===== src/rtl/mem_byte_arbiter_pkg.sv =====
// Shared definitions for the byte-wide memory arbiter: load/store size codes,
// FSM state encoding and the start of the IO-mapped address window.
package mem_byte_arbiter_pkg;

    localparam logic [1:0] SZ_B = 2'b00;
    localparam logic [1:0] SZ_H = 2'b01;
    localparam logic [1:0] SZ_W = 2'b10;

    localparam logic [31:0] IO_BASE_ADDR = 32'h0003_0000;

    typedef enum logic [1:0] {
        ST_IDLE  = 2'd0,
        ST_READ  = 2'd1,
        ST_WRITE = 2'd2
    } arb_state_t;

    // Index of the last byte of an access; size 2'b11 behaves like a word.
    function automatic logic [1:0] size_last(input logic [1:0] size);
        case (size)
            SZ_B:    return 2'd0;
            SZ_H:    return 2'd1;
            SZ_W:    return 2'd3;
            default: return 2'd3;
        endcase
    endfunction

endpackage


===== src/rtl/mem_byte_arbiter.sv =====
// Arbitrates instruction-fetch and load/store requests onto a byte-wide memory
// port, splitting each access into single-byte reads or writes.
module mem_byte_arbiter
    import mem_byte_arbiter_pkg::*;
#(
    parameter logic [31:0] IO_BASE  = IO_BASE_ADDR,
    parameter int          IF_BYTES = 4,
    parameter bit          LS_FIRST = 1'b1
) (
    input  logic        clk_in,
    input  logic        rst_n,
    input  logic        rdy_in,
    input  logic        if_req,
    input  logic [31:0] if_addr,
    output logic        if_done,
    output logic [31:0] if_data,
    input  logic        ls_req,
    input  logic        ls_wr,
    input  logic [1:0]  ls_size,
    input  logic [31:0] ls_addr,
    input  logic [31:0] ls_wdata,
    output logic        ls_done,
    output logic [31:0] ls_rdata,
    input  logic [7:0]  mem_din,
    output logic [7:0]  mem_dout,
    output logic [31:0] mem_a,
    output logic        mem_wr,
    input  logic        io_buffer_full
);

    localparam logic [1:0] IF_LAST = 2'(IF_BYTES - 1);

    arb_state_t  state_q, state_d;
    logic        cur_if_q;
    logic [1:0]  last_q;
    logic [1:0]  wr_idx_q;
    logic [2:0]  cnt_q;
    logic [23:0] gather_q;
    logic [23:0] wbuf_q;
    logic        mem_wr_q;

    logic        pick_ls, pick_if, accept, read_last, wr_finish;
    logic [31:0] wr_next_addr, gathered, read_word;

    // A stalled or paused cycle must never write, even though the register holds.
    assign mem_wr = mem_wr_q & rdy_in;

    always_comb begin
        pick_ls      = ls_req && (LS_FIRST || !if_req);
        pick_if      = if_req && !pick_ls;
        accept       = (state_q == ST_IDLE) && !if_done && !ls_done && (pick_ls || pick_if);
        read_last    = cnt_q == ({1'b0, last_q} + 3'd1);
        wr_finish    = mem_wr_q && (wr_idx_q == last_q);
        wr_next_addr = mem_wr_q ? mem_a + 32'd1 : mem_a;
        gathered     = {mem_din, gather_q};
        read_word    = gathered >> {2'd3 - last_q, 3'b000};
        state_d      = state_q;
        case (state_q)
            ST_IDLE:  if (accept) state_d = (pick_ls && ls_wr) ? ST_WRITE : ST_READ;
            ST_READ:  if (read_last) state_d = ST_IDLE;
            ST_WRITE: if (wr_finish) state_d = ST_IDLE;
            default:  state_d = ST_IDLE;
        endcase
    end

    always_ff @(posedge clk_in or negedge rst_n) begin
        if (!rst_n)      state_q <= ST_IDLE;
        else if (rdy_in) state_q <= state_d;
    end

    always_ff @(posedge clk_in or negedge rst_n) begin
        if (!rst_n) begin
            cur_if_q <= 1'b0;
            last_q   <= 2'd0;
            wr_idx_q <= 2'd0;
            cnt_q    <= 3'd0;
            gather_q <= 24'd0;
            wbuf_q   <= 24'd0;
            mem_wr_q <= 1'b0;
            mem_a    <= 32'd0;
            mem_dout <= 8'd0;
            if_done  <= 1'b0;
            ls_done  <= 1'b0;
            if_data  <= 32'd0;
            ls_rdata <= 32'd0;
        end else if (rdy_in) begin
            if_done <= 1'b0;
            ls_done <= 1'b0;
            case (state_q)
                ST_IDLE: begin
                    if (accept) begin
                        cur_if_q <= !pick_ls;
                        last_q   <= pick_ls ? size_last(ls_size) : IF_LAST;
                        wr_idx_q <= 2'd0;
                        cnt_q    <= 3'd0;
                        mem_a    <= pick_ls ? ls_addr : if_addr;
                        mem_dout <= ls_wdata[7:0];
                        wbuf_q   <= ls_wdata[31:8];
                        mem_wr_q <= pick_ls && ls_wr && !(io_buffer_full && ls_addr >= IO_BASE);
                    end
                end
                // Bytes arrive two edges after their address; the last one goes
                // straight into the result without passing through gather_q.
                ST_READ: begin
                    cnt_q <= cnt_q + 3'd1;
                    if (cnt_q < {1'b0, last_q}) mem_a <= mem_a + 32'd1;
                    if (read_last) begin
                        if (cur_if_q) begin
                            if_data <= read_word;
                            if_done <= 1'b1;
                        end else begin
                            ls_rdata <= read_word;
                            ls_done  <= 1'b1;
                        end
                    end else if (cnt_q != 3'd0) begin
                        gather_q <= {mem_din, gather_q[23:8]};
                    end
                end
                // mem_wr_q low means the current byte is still pending after an IO stall.
                ST_WRITE: begin
                    if (wr_finish) begin
                        mem_wr_q <= 1'b0;
                        ls_done  <= 1'b1;
                    end else begin
                        if (mem_wr_q) begin
                            mem_a    <= mem_a + 32'd1;
                            mem_dout <= wbuf_q[7:0];
                            wbuf_q   <= {8'h00, wbuf_q[23:8]};
                            wr_idx_q <= wr_idx_q + 2'd1;
                        end
                        mem_wr_q <= !(io_buffer_full && wr_next_addr >= IO_BASE);
                    end
                end
                default: ;
            endcase
        end
    end

endmodule


===== config.mk =====
export PLATFORM = ihp-sg13g2
export DESIGN_NAME = mem_byte_arbiter
export DESIGN_NICKNAME = d
export VERILOG_FILES = /design/src/rtl/mem_byte_arbiter_pkg.sv /design/src/rtl/mem_byte_arbiter.sv
export SDC_FILE = /design/constraint.sdc
export NUM_CORES = 1
export LEC_CHECK = 0
export ABC_CLOCK_PERIOD_IN_PS = 1400
export BUFFER_PORTS_ARGS = -buffer_cell sg13g2_buf_4
export CAP_MARGIN = 20
export CORE_AREA = 18 18 214 217
export CTS_CLUSTER_SIZE = 8
export DETAILED_ROUTE_END_ITERATION = 8
export DIE_AREA = 0 0 232 235
export PLACE_DENSITY = 0.75
export SYNTH_ARGS = -nofsm -noshare
export SYNTH_HDL_FRONTEND = slang
export SYNTH_SLANG_ARGS = --single-unit
export TNS_END_PERCENT = 50

===== constraint.sdc =====
create_clock -name clk_in -period 1.4 [get_ports clk_in]
set_input_delay 0 -clock clk_in [delete_from_list [all_inputs] [get_ports clk_in]]
set_output_delay 0 -clock clk_in [all_outputs]
set_load 0.02 [all_outputs]

==> results of run 1 <==
## cell usage after synthesis
library cell,n,share of area
a21o_1,19,0.014
a21oi_1,48,0.025
a21oi_2,2,0.0017
a221oi_1,8,0.0068
a22oi_1,27,0.017
and2_1,12,0.0064
and3_1,7,0.0052
and4_1,13,0.011
buf_1,31,0.013
buf_2,26,0.014
buf_4,20,0.017
buf_8,20,0.028
dfrbpq_1,165,0.47
inv_1,36,0.011
mux2_1,132,0.14
nand2_1,129,0.055
nand2b_1,22,0.012
nand3_1,25,0.013
nand3b_1,2,0.0015
nand4_1,23,0.015
nor2_1,29,0.012
nor2_2,1,0.00064
nor2b_1,6,0.0032
nor2b_2,1,0.00074
nor3_1,14,0.0074
nor3_2,2,0.0019
nor4_1,8,0.0051
nor4_2,2,0.0025
o21ai_1,128,0.068
or2_1,7,0.0037
or3_1,4,0.0030
or4_1,5,0.0042
xnor2_1,6,0.0051
xor2_1,2,0.0017
## per-layer routing
metal | GRT usage | vias up | share of wire
Metal2 | 0.2659 | 4177 | 0.54
Metal4 | 0.0005663 | 2 | 0.027
Metal1 | - | 4534 | -
Metal5 | 0 | - | 0.00060
Metal3 | 0.1580 | 207 | 0.43
## what timing repair did
action                                  in CTS  in global routing
gates resized for setup                      8                 65
hold buffers                                79                  1
endpoints found under the hold margin      100                  1
pin swaps                                    4                 33
setup buffers                                2                 25
endpoints found under the setup margin      25                138
## state kept, by name, summed over array words and instances, names as in the netlist, 3 cells and up
| register | flops |
|---|---|
| if_data | 32 |
| gather_q | 24 |
| mem_dout | 8 |
| mem_a | 32 |
| ls_rdata | 32 |
| wbuf_q | 24 |
| cnt_q | 3 |
## power by group through the flow
stage	clock [mW]	sequential (mW)	combinational (mW)
4_1_cts	5.01	9.59	8.34
5_1_grt	5.24	9.75	9.46
2_1_floorplan	0	9.96	4.74
6_report	4.99	9.61	8.72
3_3_place_gp	0	9.60	7.90
3_5_place_dp	0	9.64	8.07
## critical path, cell delays in order (launching register included)
cell      delay, ps
dfrbpq_1        180
buf_2           110
nand4_1         190
buf_1           120
buf_1           110
nor2_2          120
buf_1           100
nand4_1         110
a221oi_1        160
nand2b_1        100
## logic make-up (layout without fill, tap and decap cells)
logic type             Yosys count  after routing  share of synthesized area
XOR/XNOR                         8              8                   0.006799
AND/OR/NAND/NOR                312            312                     0.1634
flip-flops                     165            165                     0.4733
AO/OA/AOI/OAI                  232            232                     0.1333
buffers and inverters          133            608                    0.08307
multiplexers                   132            132                     0.1402
## final cells by class
class / count / area (µm²)
Clock buffer: 49 / 1504
Clock inverter: 5 / 27.22
Fill cell: 1816 / 14350
Inverter: 36 / 196.0
Multi-Input combinational cell: 684 / 7662
Sequential cell: 165 / 8096
Timing Repair Buffer: 518 / 6568
## metrics by stage
step | util | hold WS (ps) | TNS, ps
after floorplan | - | 97.01 | -28.50
after global placement | 0.5391 | 180.1 | -5.302
after detailed placement | 0.5391 | 192.4 | -207.2
after CTS | 0.6139 | 0.2401 | 0
after global routing | 0.6264 | 1.267 | -1027
final | 0.6264 | 11.49 | -26.51
## path summary, 6_finish.rpt
path	start	end
setup / recovery	mem_a[3]$_DFFE_PN0P_	mem_a[10]$_DFFE_PN0P_
hold / removal	if_addr[12]	mem_a[12]$_DFFE_PN0P_
setup reg to reg	mem_a[3]$_DFFE_PN0P_	mem_a[10]$_DFFE_PN0P_
hold reg to reg	if_data[19]$_DFFE_PN0P_	if_data[19]$_DFFE_PN0P_
max in group asynchronous	rst_n	ls_done$_DFFE_PN0P_
min in group asynchronous	rst_n	wbuf_q[22]$_DFFE_PN0P_
==> results_dict.tcl, run 1 <==
set metrics [dict create \
    stdcell_count 1457 \
    maxSlewViolCount 0 \
    gp_congestion 0.5922 \
    slew-limit-headroom 0.8769 \
    power_mw 23.33 \
    syn_area_per_cell_um2 17.39 \
    drt_iter0_drc 560 \
    wire_per_inst_um 29.61 \
    synth-seq-cells 165 \
    cellPowerDensity_nw_per_um2 969.7 \
    viasPerCell 6.122 \
    status "finished with violations" \
    place_ws_ps -40.29 \
    tritoncts "done" \
    p_leak_nw 1132 \
    die_height_um 235 \
    taps 0 \
    wl_metal2_um 23260 \
    sw_frac_of_total 0.2907 \
    cts.sinks 165 \
    setup_viol 2 \
    crit_required_ps 1650 \
    dieArea_um2 54520 \
    chipWidth_um 232 \
    period_share 1.014 \
    nets 1567 \
    drtAntennaViolNets 0 \
    netlist_area_um2 17080 \
    hp-class "primary input to flip-flop" \
    period_needed_ps 1419 \
    place_area_um2 20700 \
    clock_latency_ps 370 \
    htreeDepth 5 \
    maxCapViolations 0 \
    grt_pass1_vias 9046 \
    clockRootBuffer "buf_8" \
    crit_arrival_ps 1660 \
    port_buffers 219 \
    fmax_ghz 0.7045 \
    holdPathStages 5 \
    peakVddDrop_mv 15.03 \
    end_kind "flip-flop" \
    regToRegSetupSlack_ps -20 \
    rr_worst_depth 9 \
    switchingPower_mw 6.781 \
    grt_pass1_wl_um 65350 \
    postSynthCellCount 982 \
    routed_wirelength_um 43150 \
    mostFrequentLayoutCells "buf_4, dfrbpq_1, buf_1" \
    seq_area_frac_synth 0.4733 \
    drive_above_1_share 0.2581 \
    start_util 0.4448 \
    ios 220 \
    antenna_found_initial 0 \
    dpl.hpwl_um 32610 \
    clkTransAtPathRegs_ps 30 \
    cts_made_buffers 49 \
    worst-setup-path-type "flip-flop to flip-flop" \
    yosysUniqueCellTypes 34 \
    stdcell_area_um2 24050 \
    firstDrtPassIters 5 \
    wl_metal4_um 1158 \
    dr_total_vias 8920 \
    design.core.area_um2 38400 \
    synth_warnings 1 \
    layout_commonest_cell "buf_4" \
    hold_viol_final 0 \
    fin_skew_ps 9.878 \
    crit_fanout 4 \
    wl_metal3_um 18700 \
    fanout_violations 1 \
    pwr-share-comb 0.374 \
    worst_slew_pin_slew_ps 308.5 \
    rsz0062_at_grt "true" \
    rows 52 \
    grt_max_degree 17 \
    drt_drc_violations_left 0 \
    violations "fanout limit, setup timing" \
    setup.worst_path.start_class "flip-flop" \
    pwr-share-clk 0.214 \
    antenna_cells 0 \
    area_growth_pct 40.82 \
    cts_buffer_depth 3 \
    p_int_mw 16.54 \
    dp_cells 1297 \
    power_frac_seq 0.412 \
    grtUsageTotal 0.1030 \
    gr-total-overflow 0 \
    mappedNetlistNets 1095 \
    timing.final.ws_setup_ps -19.46 \
]
Note: power is estimated with default switching activity, not from simulation.
==> run 2: changes to the inputs <==
==> constraint.sdc (replaced) <==
create_clock -name clk_in -period 1.4 [get_ports clk_in]
set_input_delay 0.35 -clock clk_in [delete_from_list [all_inputs] [get_ports clk_in]]
set_output_delay 0.35 -clock clk_in [all_outputs]
set_load 0.02 [all_outputs]
==> results_dict.tcl, run 2 (same netlist as run 1, synthesis figures left out) <==
set metrics [dict create \
    violations "fanout limit" \
    grt_pass1_vias 8721 \
    crit_required_ps 1650 \
    clock_latency_ps 370 \
    firstDrtPassIters 4 \
    p_int_mw 16.24 \
    setup_viol 0 \
    taps 0 \
    cts_made_buffers 49 \
    pwr-share-comb 0.361 \
    r2r_start "mem_a[9]$_DFFE_PN0P_" \
    gr-total-overflow 0 \
    rows 52 \
    status "finished with violations" \
    crit_fanout 7 \
    n_fill_cell 1950 \
    clkTransAtPathRegs_ps 30 \
    slew-limit-headroom 0.9048 \
    timing.final.ws_setup_ps 36.19 \
    htreeDepth 5 \
    design.core.area_um2 38400 \
    fanout_violations 1 \
    antenna_cells 0 \
    drtAntennaViolNets 0 \
    pwr-share-clk 0.218 \
    grtUsageTotal 0.09767 \
    p_leak_nw 1178 \
    setup.worst_path.start "mem_a[9]$_DFFE_PN0P_" \
    hp-class "primary input to flip-flop" \
    viasPerCell 6.189 \
    power_frac_seq 0.421 \
    period_share 0.9742 \
    power_mw 22.85 \
    grt_max_degree 17 \
    sw_frac_of_total 0.2891 \
    fmax_ghz 0.7332 \
    peakVddDrop_mv 19.85 \
    wire_per_inst_um 29.60 \
    hold_viol_final 0 \
    dieArea_um2 54520 \
    clockRootBuffer "buf_8" \
    worst_slew_pin_slew_ps 238.7 \
    crit_arrival_ps 1610 \
    antenna_found_initial 0 \
    dpl.hpwl_um 32510 \
    start_util 0.4448 \
    routed_wirelength_um 40790 \
    setup.worst_path.start_class "flip-flop" \
    drt_drc_violations_left 0 \
    ios 220 \
    maxCapViolations 0 \
    switchingPower_mw 6.608 \
    place_ws_ps -153.9 \
    dr_total_vias 8529 \
    area_growth_pct 33.32 \
    nets 1488 \
    end_kind "flip-flop" \
    tritoncts "done" \
    stdcell_count 1378 \
    dp_cells 1306 \
    hold_buffers 0 \
    fin_skew_ps 9.002 \
    grt_pass1_wl_um 62140 \
    stdcell_area_um2 22770 \
    mostFrequentLayoutCells "buf_4, dfrbpq_1, buf_1" \
    maxSlewViolCount 0 \
    chipWidth_um 232 \
    place_area_um2 20910 \
    reg.largest.list "if_data: 32 flops, ls_rdata: 32 flops, mem_a: 32 flops" \
    drive_above_1_share 0.2721 \
    layout_commonest_cell "buf_4" \
    cellPowerDensity_nw_per_um2 1004 \
    period_needed_ps 1364 \
    min-delay-start "ls_wdata[31]" \
    rsz0062_at_grt "true" \
    cts_buffer_depth 3 \
    port_buffers 219 \
    worst-setup-path-type "flip-flop to flip-flop" \
    cts.sinks 165 \
    gp_congestion 0.5950 \
    die_height_um 235 \
    drt_iter0_drc 512 \
]
==> run 2: metal layers <==
metal	GRT usage	up-vias	routed length, µm
Metal5	0	-	0
Metal4	0.002184	0	1564
Metal3	0.1533	260	18050
Metal2	0.2462	3898	21170
Metal1	-	4371	-
==> run 2: power by group through the flow <==
stage	Combinational (mW)	Sequential (mW)	Clock, mW
2_1_floorplan	4.74	9.96	0
3_3_place_gp	7.94	9.62	0
6_report	8.26	9.62	4.98
3_5_place_dp	8.09	9.65	0
4_1_cts	8.14	9.61	5.02
5_1_grt	8.92	9.77	5.25
==> run 2: final timing paths <==
path	endpoint	slack, ps	cells after the start
max	mem_a[21]$_DFFE_PN0P_	40	9
max in group asynchronous	wbuf_q[8]$_DFFE_PN0P_	750	3
min in group asynchronous	mem_a[10]$_DFFE_PN0P_	210	1
min reg2reg	ls_rdata[17]$_DFFE_PN0P_	280	2
max reg2reg	mem_a[21]$_DFFE_PN0P_	40	9
min	wbuf_q[23]$_DFFE_PN0P_	170	3
==> run 2: worst max-delay path, stage by stage (launching register included) <==
cell	delay, ps
dfrbpq_1	180
and4_1	180
and4_1	190
buf_8	100
buf_16	80
buf_16	60
nand3_1	120
a22oi_1	110
nand3_1	90
mux2_1	130
==> run 2: final cells by class <==
class                           count  area (µm²)  share of cell area
Multi-Input combinational cell    684        7635              0.3353
Clock inverter                      5       27.22            0.001195
Clock buffer                       49        1504             0.06605
Inverter                           36       196.0            0.008605
Timing Repair Buffer              439        5309              0.2331
Sequential cell                   165        8101              0.3557
==> run 2: timing repair <==
action,CTS,global route
pin swaps,0,26
gates resized for setup,4,38
setup buffers,0,19
endpoints found under the hold margin,0,0
endpoints found under the setup margin,7,111
==> run 2: per-stage QoR <==
| step | hold WS (ps) | setup TNS (ps) | util |
|---|---|---|---|
| 2_1_floorplan | 272.7 | -28.50 | - |
| 3_3_place_gp | 274.4 | -2259 | 0.5445 |
| 3_5_place_dp | 280.7 | -4160 | 0.5445 |
| 4_1_cts | 142.7 | 0 | 0.5845 |
| 5_1_grt | 149.6 | -318.0 | 0.5930 |
| 6_report | 174.4 | 0 | 0.5930 |
==> run 3: changes to the inputs <==
PLACE_DENSITY = 0.71   (was 0.75)
==> results_dict.tcl, run 3 (same netlist as run 1, synthesis figures left out) <==
set metrics [dict create \
    status "finished with violations" \
    violations "fanout limit, setup timing" \
    p_leak_nw 1147 \
    setup_viol 5 \
    rr_endpoint "mem_a[21]$_DFFE_PN0P_" \
    grtUsageTotal 0.09868 \
    worst-setup-path-type "flip-flop to flip-flop" \
    wire_per_inst_um 29.63 \
    die_height_um 235 \
    stdcell_area_um2 23160 \
    drt_drc_violations_left 0 \
    ios 220 \
    dieArea_um2 54520 \
    wl_metal3_um 17950 \
    cts_buffer_depth 3 \
    maxCapViolations 0 \
    htreeDepth 5 \
    hold_buffers 0 \
    pwr-share-comb 0.371 \
    reg.largest.list "if_data: 32 flops, ls_rdata: 32 flops, mem_a: 32 flops" \
    area_growth_pct 35.57 \
    regToRegSetupSlack_ps -40 \
    grt_max_degree 17 \
    holdPathStages 2 \
    cts_made_buffers 49 \
    drtAntennaViolNets 0 \
    stdcell_count 1392 \
    wl_metal4_um 1447 \
    crit_required_ps 1650 \
    sw_frac_of_total 0.2878 \
    clockRootBuffer "buf_8" \
    end_kind "flip-flop" \
    cellPowerDensity_nw_per_um2 1000 \
    clock_latency_ps 370 \
    hold_viol_final 0 \
    period_share 1.030 \
    antenna_cells 0 \
    setup.worst_path.start_class "flip-flop" \
    clkTransAtPathRegs_ps 30 \
    dp_cells 1313 \
    cp_num_buf_inv 3 \
    hold_end "state_q[1]$_DFFE_PN0P_" \
    gp_congestion 0.5847 \
    period_needed_ps 1443 \
    cpPeakStageDelay_ps 250 \
    slew-limit-headroom 0.9055 \
    maxSlewViolCount 0 \
    switchingPower_mw 6.668 \
    cts.sinks 165 \
    viasPerCell 6.165 \
    power_frac_seq 0.414 \
    rsz0062_at_grt "true" \
    rr_worst_depth 9 \
    crit_family "simple AND/OR/NAND/NOR gates" \
    worstPathCellList "and4_1, and4_2, buf_8, buf_8, nand3_1, buf_1, a22oi_1, nand3_1, mux2_1" \
    tritoncts "done" \
    pwr-share-clk 0.215 \
    worst_slew_pin_slew_ps 237.0 \
    min-delay-start "rdy_in" \
    r2r_start "mem_a[12]$_DFFE_PN0P_" \
    crit_arrival_ps 1690 \
    start_util 0.4448 \
    nets 1502 \
    timing.final.ws_setup_ps -42.67 \
    fin_skew_ps 12.46 \
    fanout_violations 1 \
    place_area_um2 21060 \
    crit_fanout 5 \
    port_buffers 219 \
    crit_path_top_delay_cell "and4_2" \
    drt_iter0_drc 574 \
    hp-class "primary input to flip-flop" \
    routed_wirelength_um 41250 \
    rows 52 \
    gr-total-overflow 0 \
    p_int_mw 16.50 \
    design.core.area_um2 38400 \
    hold_slack_ps 156.9 \
    layout_commonest_cell "buf_4" \
    grt_pass1_vias 8852 \
    mostFrequentLayoutCells "buf_4, dfrbpq_1, buf_1" \
    routed.top_layer "Metal5" \
    antenna_found_initial 0 \
    peakVddDrop_mv 19.46 \
    taps 0 \
    dr_total_vias 8581 \
    place_ws_ps -188.9 \
    wl_metal2_um 21840 \
    cp.depth 9 \
    drive_above_1_share 0.2823 \
    grt_pass1_wl_um 62630 \
    firstDrtPassIters 5 \
    dpl.hpwl_um 32670 \
    fmax_ghz 0.6932 \
    power_mw 23.17 \
    chipWidth_um 232 \
]
run 3: cell types whose count changed in the layout (fill, tap and decap cells not counted), moves of 3 or more:
| cell | previous run | this run |
|---|---|---|
| buf_1 | 144 | 136 |
| buf_16 | 19 | 22 |
| buf_2 | 42 | 52 |
| buf_8 | 46 | 56 |
| dfrbpq_1 | 155 | 158 |
| dfrbpq_2 | 10 | 7 |
| nand2_1 | 125 | 128 |
| nand2_2 | 4 | 1 |
run 3: area by class of cell:
class,count,area [µm²]
clock inverters,5,27.22
flip-flops and latches,165,8096
fillers,1986,15240
inverters,36,197.8
multi-input cells,684,7633
clock buffers,49,1504
repair buffers,453,5699
run 3: what timing repair did:
| item | CTS | global route |
|---|---|---|
| setup endpoints to repair | 74 | 114 |
| resized for setup | 9 | 49 |
| pin swaps | 12 | 28 |
| setup buffers | 9 | 18 |
run 3: worst max-delay path by stage:
stage | from | to | slack (ps)
2_1_floorplan | mem_a[1]$_DFFE_PN0P_ | mem_wr_q$_DFFE_PN0P_ | -30
3_3_place_gp | ls_req | mem_a[7]$_DFFE_PN0P_ | -160
3_5_place_dp | ls_req | mem_a[6]$_DFFE_PN0P_ | -190
4_1_cts | mem_a[9]$_DFFE_PN0P_ | mem_wr_q$_DFFE_PN0P_ | -30
5_1_grt | mem_a[19]$_DFFE_PN0P_ | mem_wr_q$_DFFE_PN0P_ | -90
6_report | mem_a[12]$_DFFE_PN0P_ | mem_a[21]$_DFFE_PN0P_ | -40
run 3: worst reg2reg max path: cells and delay by family (launching register included):
family | cells | stage delay [ps]
AOI/OAI and AO/OA | 1 | 80
buffers and inverters | 3 | 290
DFF | 1 | 180
muxes | 1 | 120
and+or+nand+nor | 4 | 650
run 3: per-layer routing:
layer / global-route usage / up-vias
Metal3: 0.1543 / 228
Metal4: 0.001213 / 2
Metal1: - / 4411
Metal5: 0 / -
Metal2: 0.2504 / 3940
run 3: power by group through the flow:
stage          registers (mW)  clock network [mW]  logic, mW
6_report                 9.60                4.97       8.60
5_1_grt                  9.74                5.24       9.33
4_1_cts                  9.61                5.02       8.44
3_5_place_dp             9.65                   0       8.35
3_3_place_gp             9.60                   0       8.22
2_1_floorplan            9.96                   0       4.74
run 3: metrics by stage:
step	setup TNS, ps	util
after floorplan	-28.50	-
after global placement	-7153	0.5484
after detailed placement	-10070	0.5484
after CTS	-40.12	0.5914
after global routing	-1507	0.6031
final	-87.97	0.6031
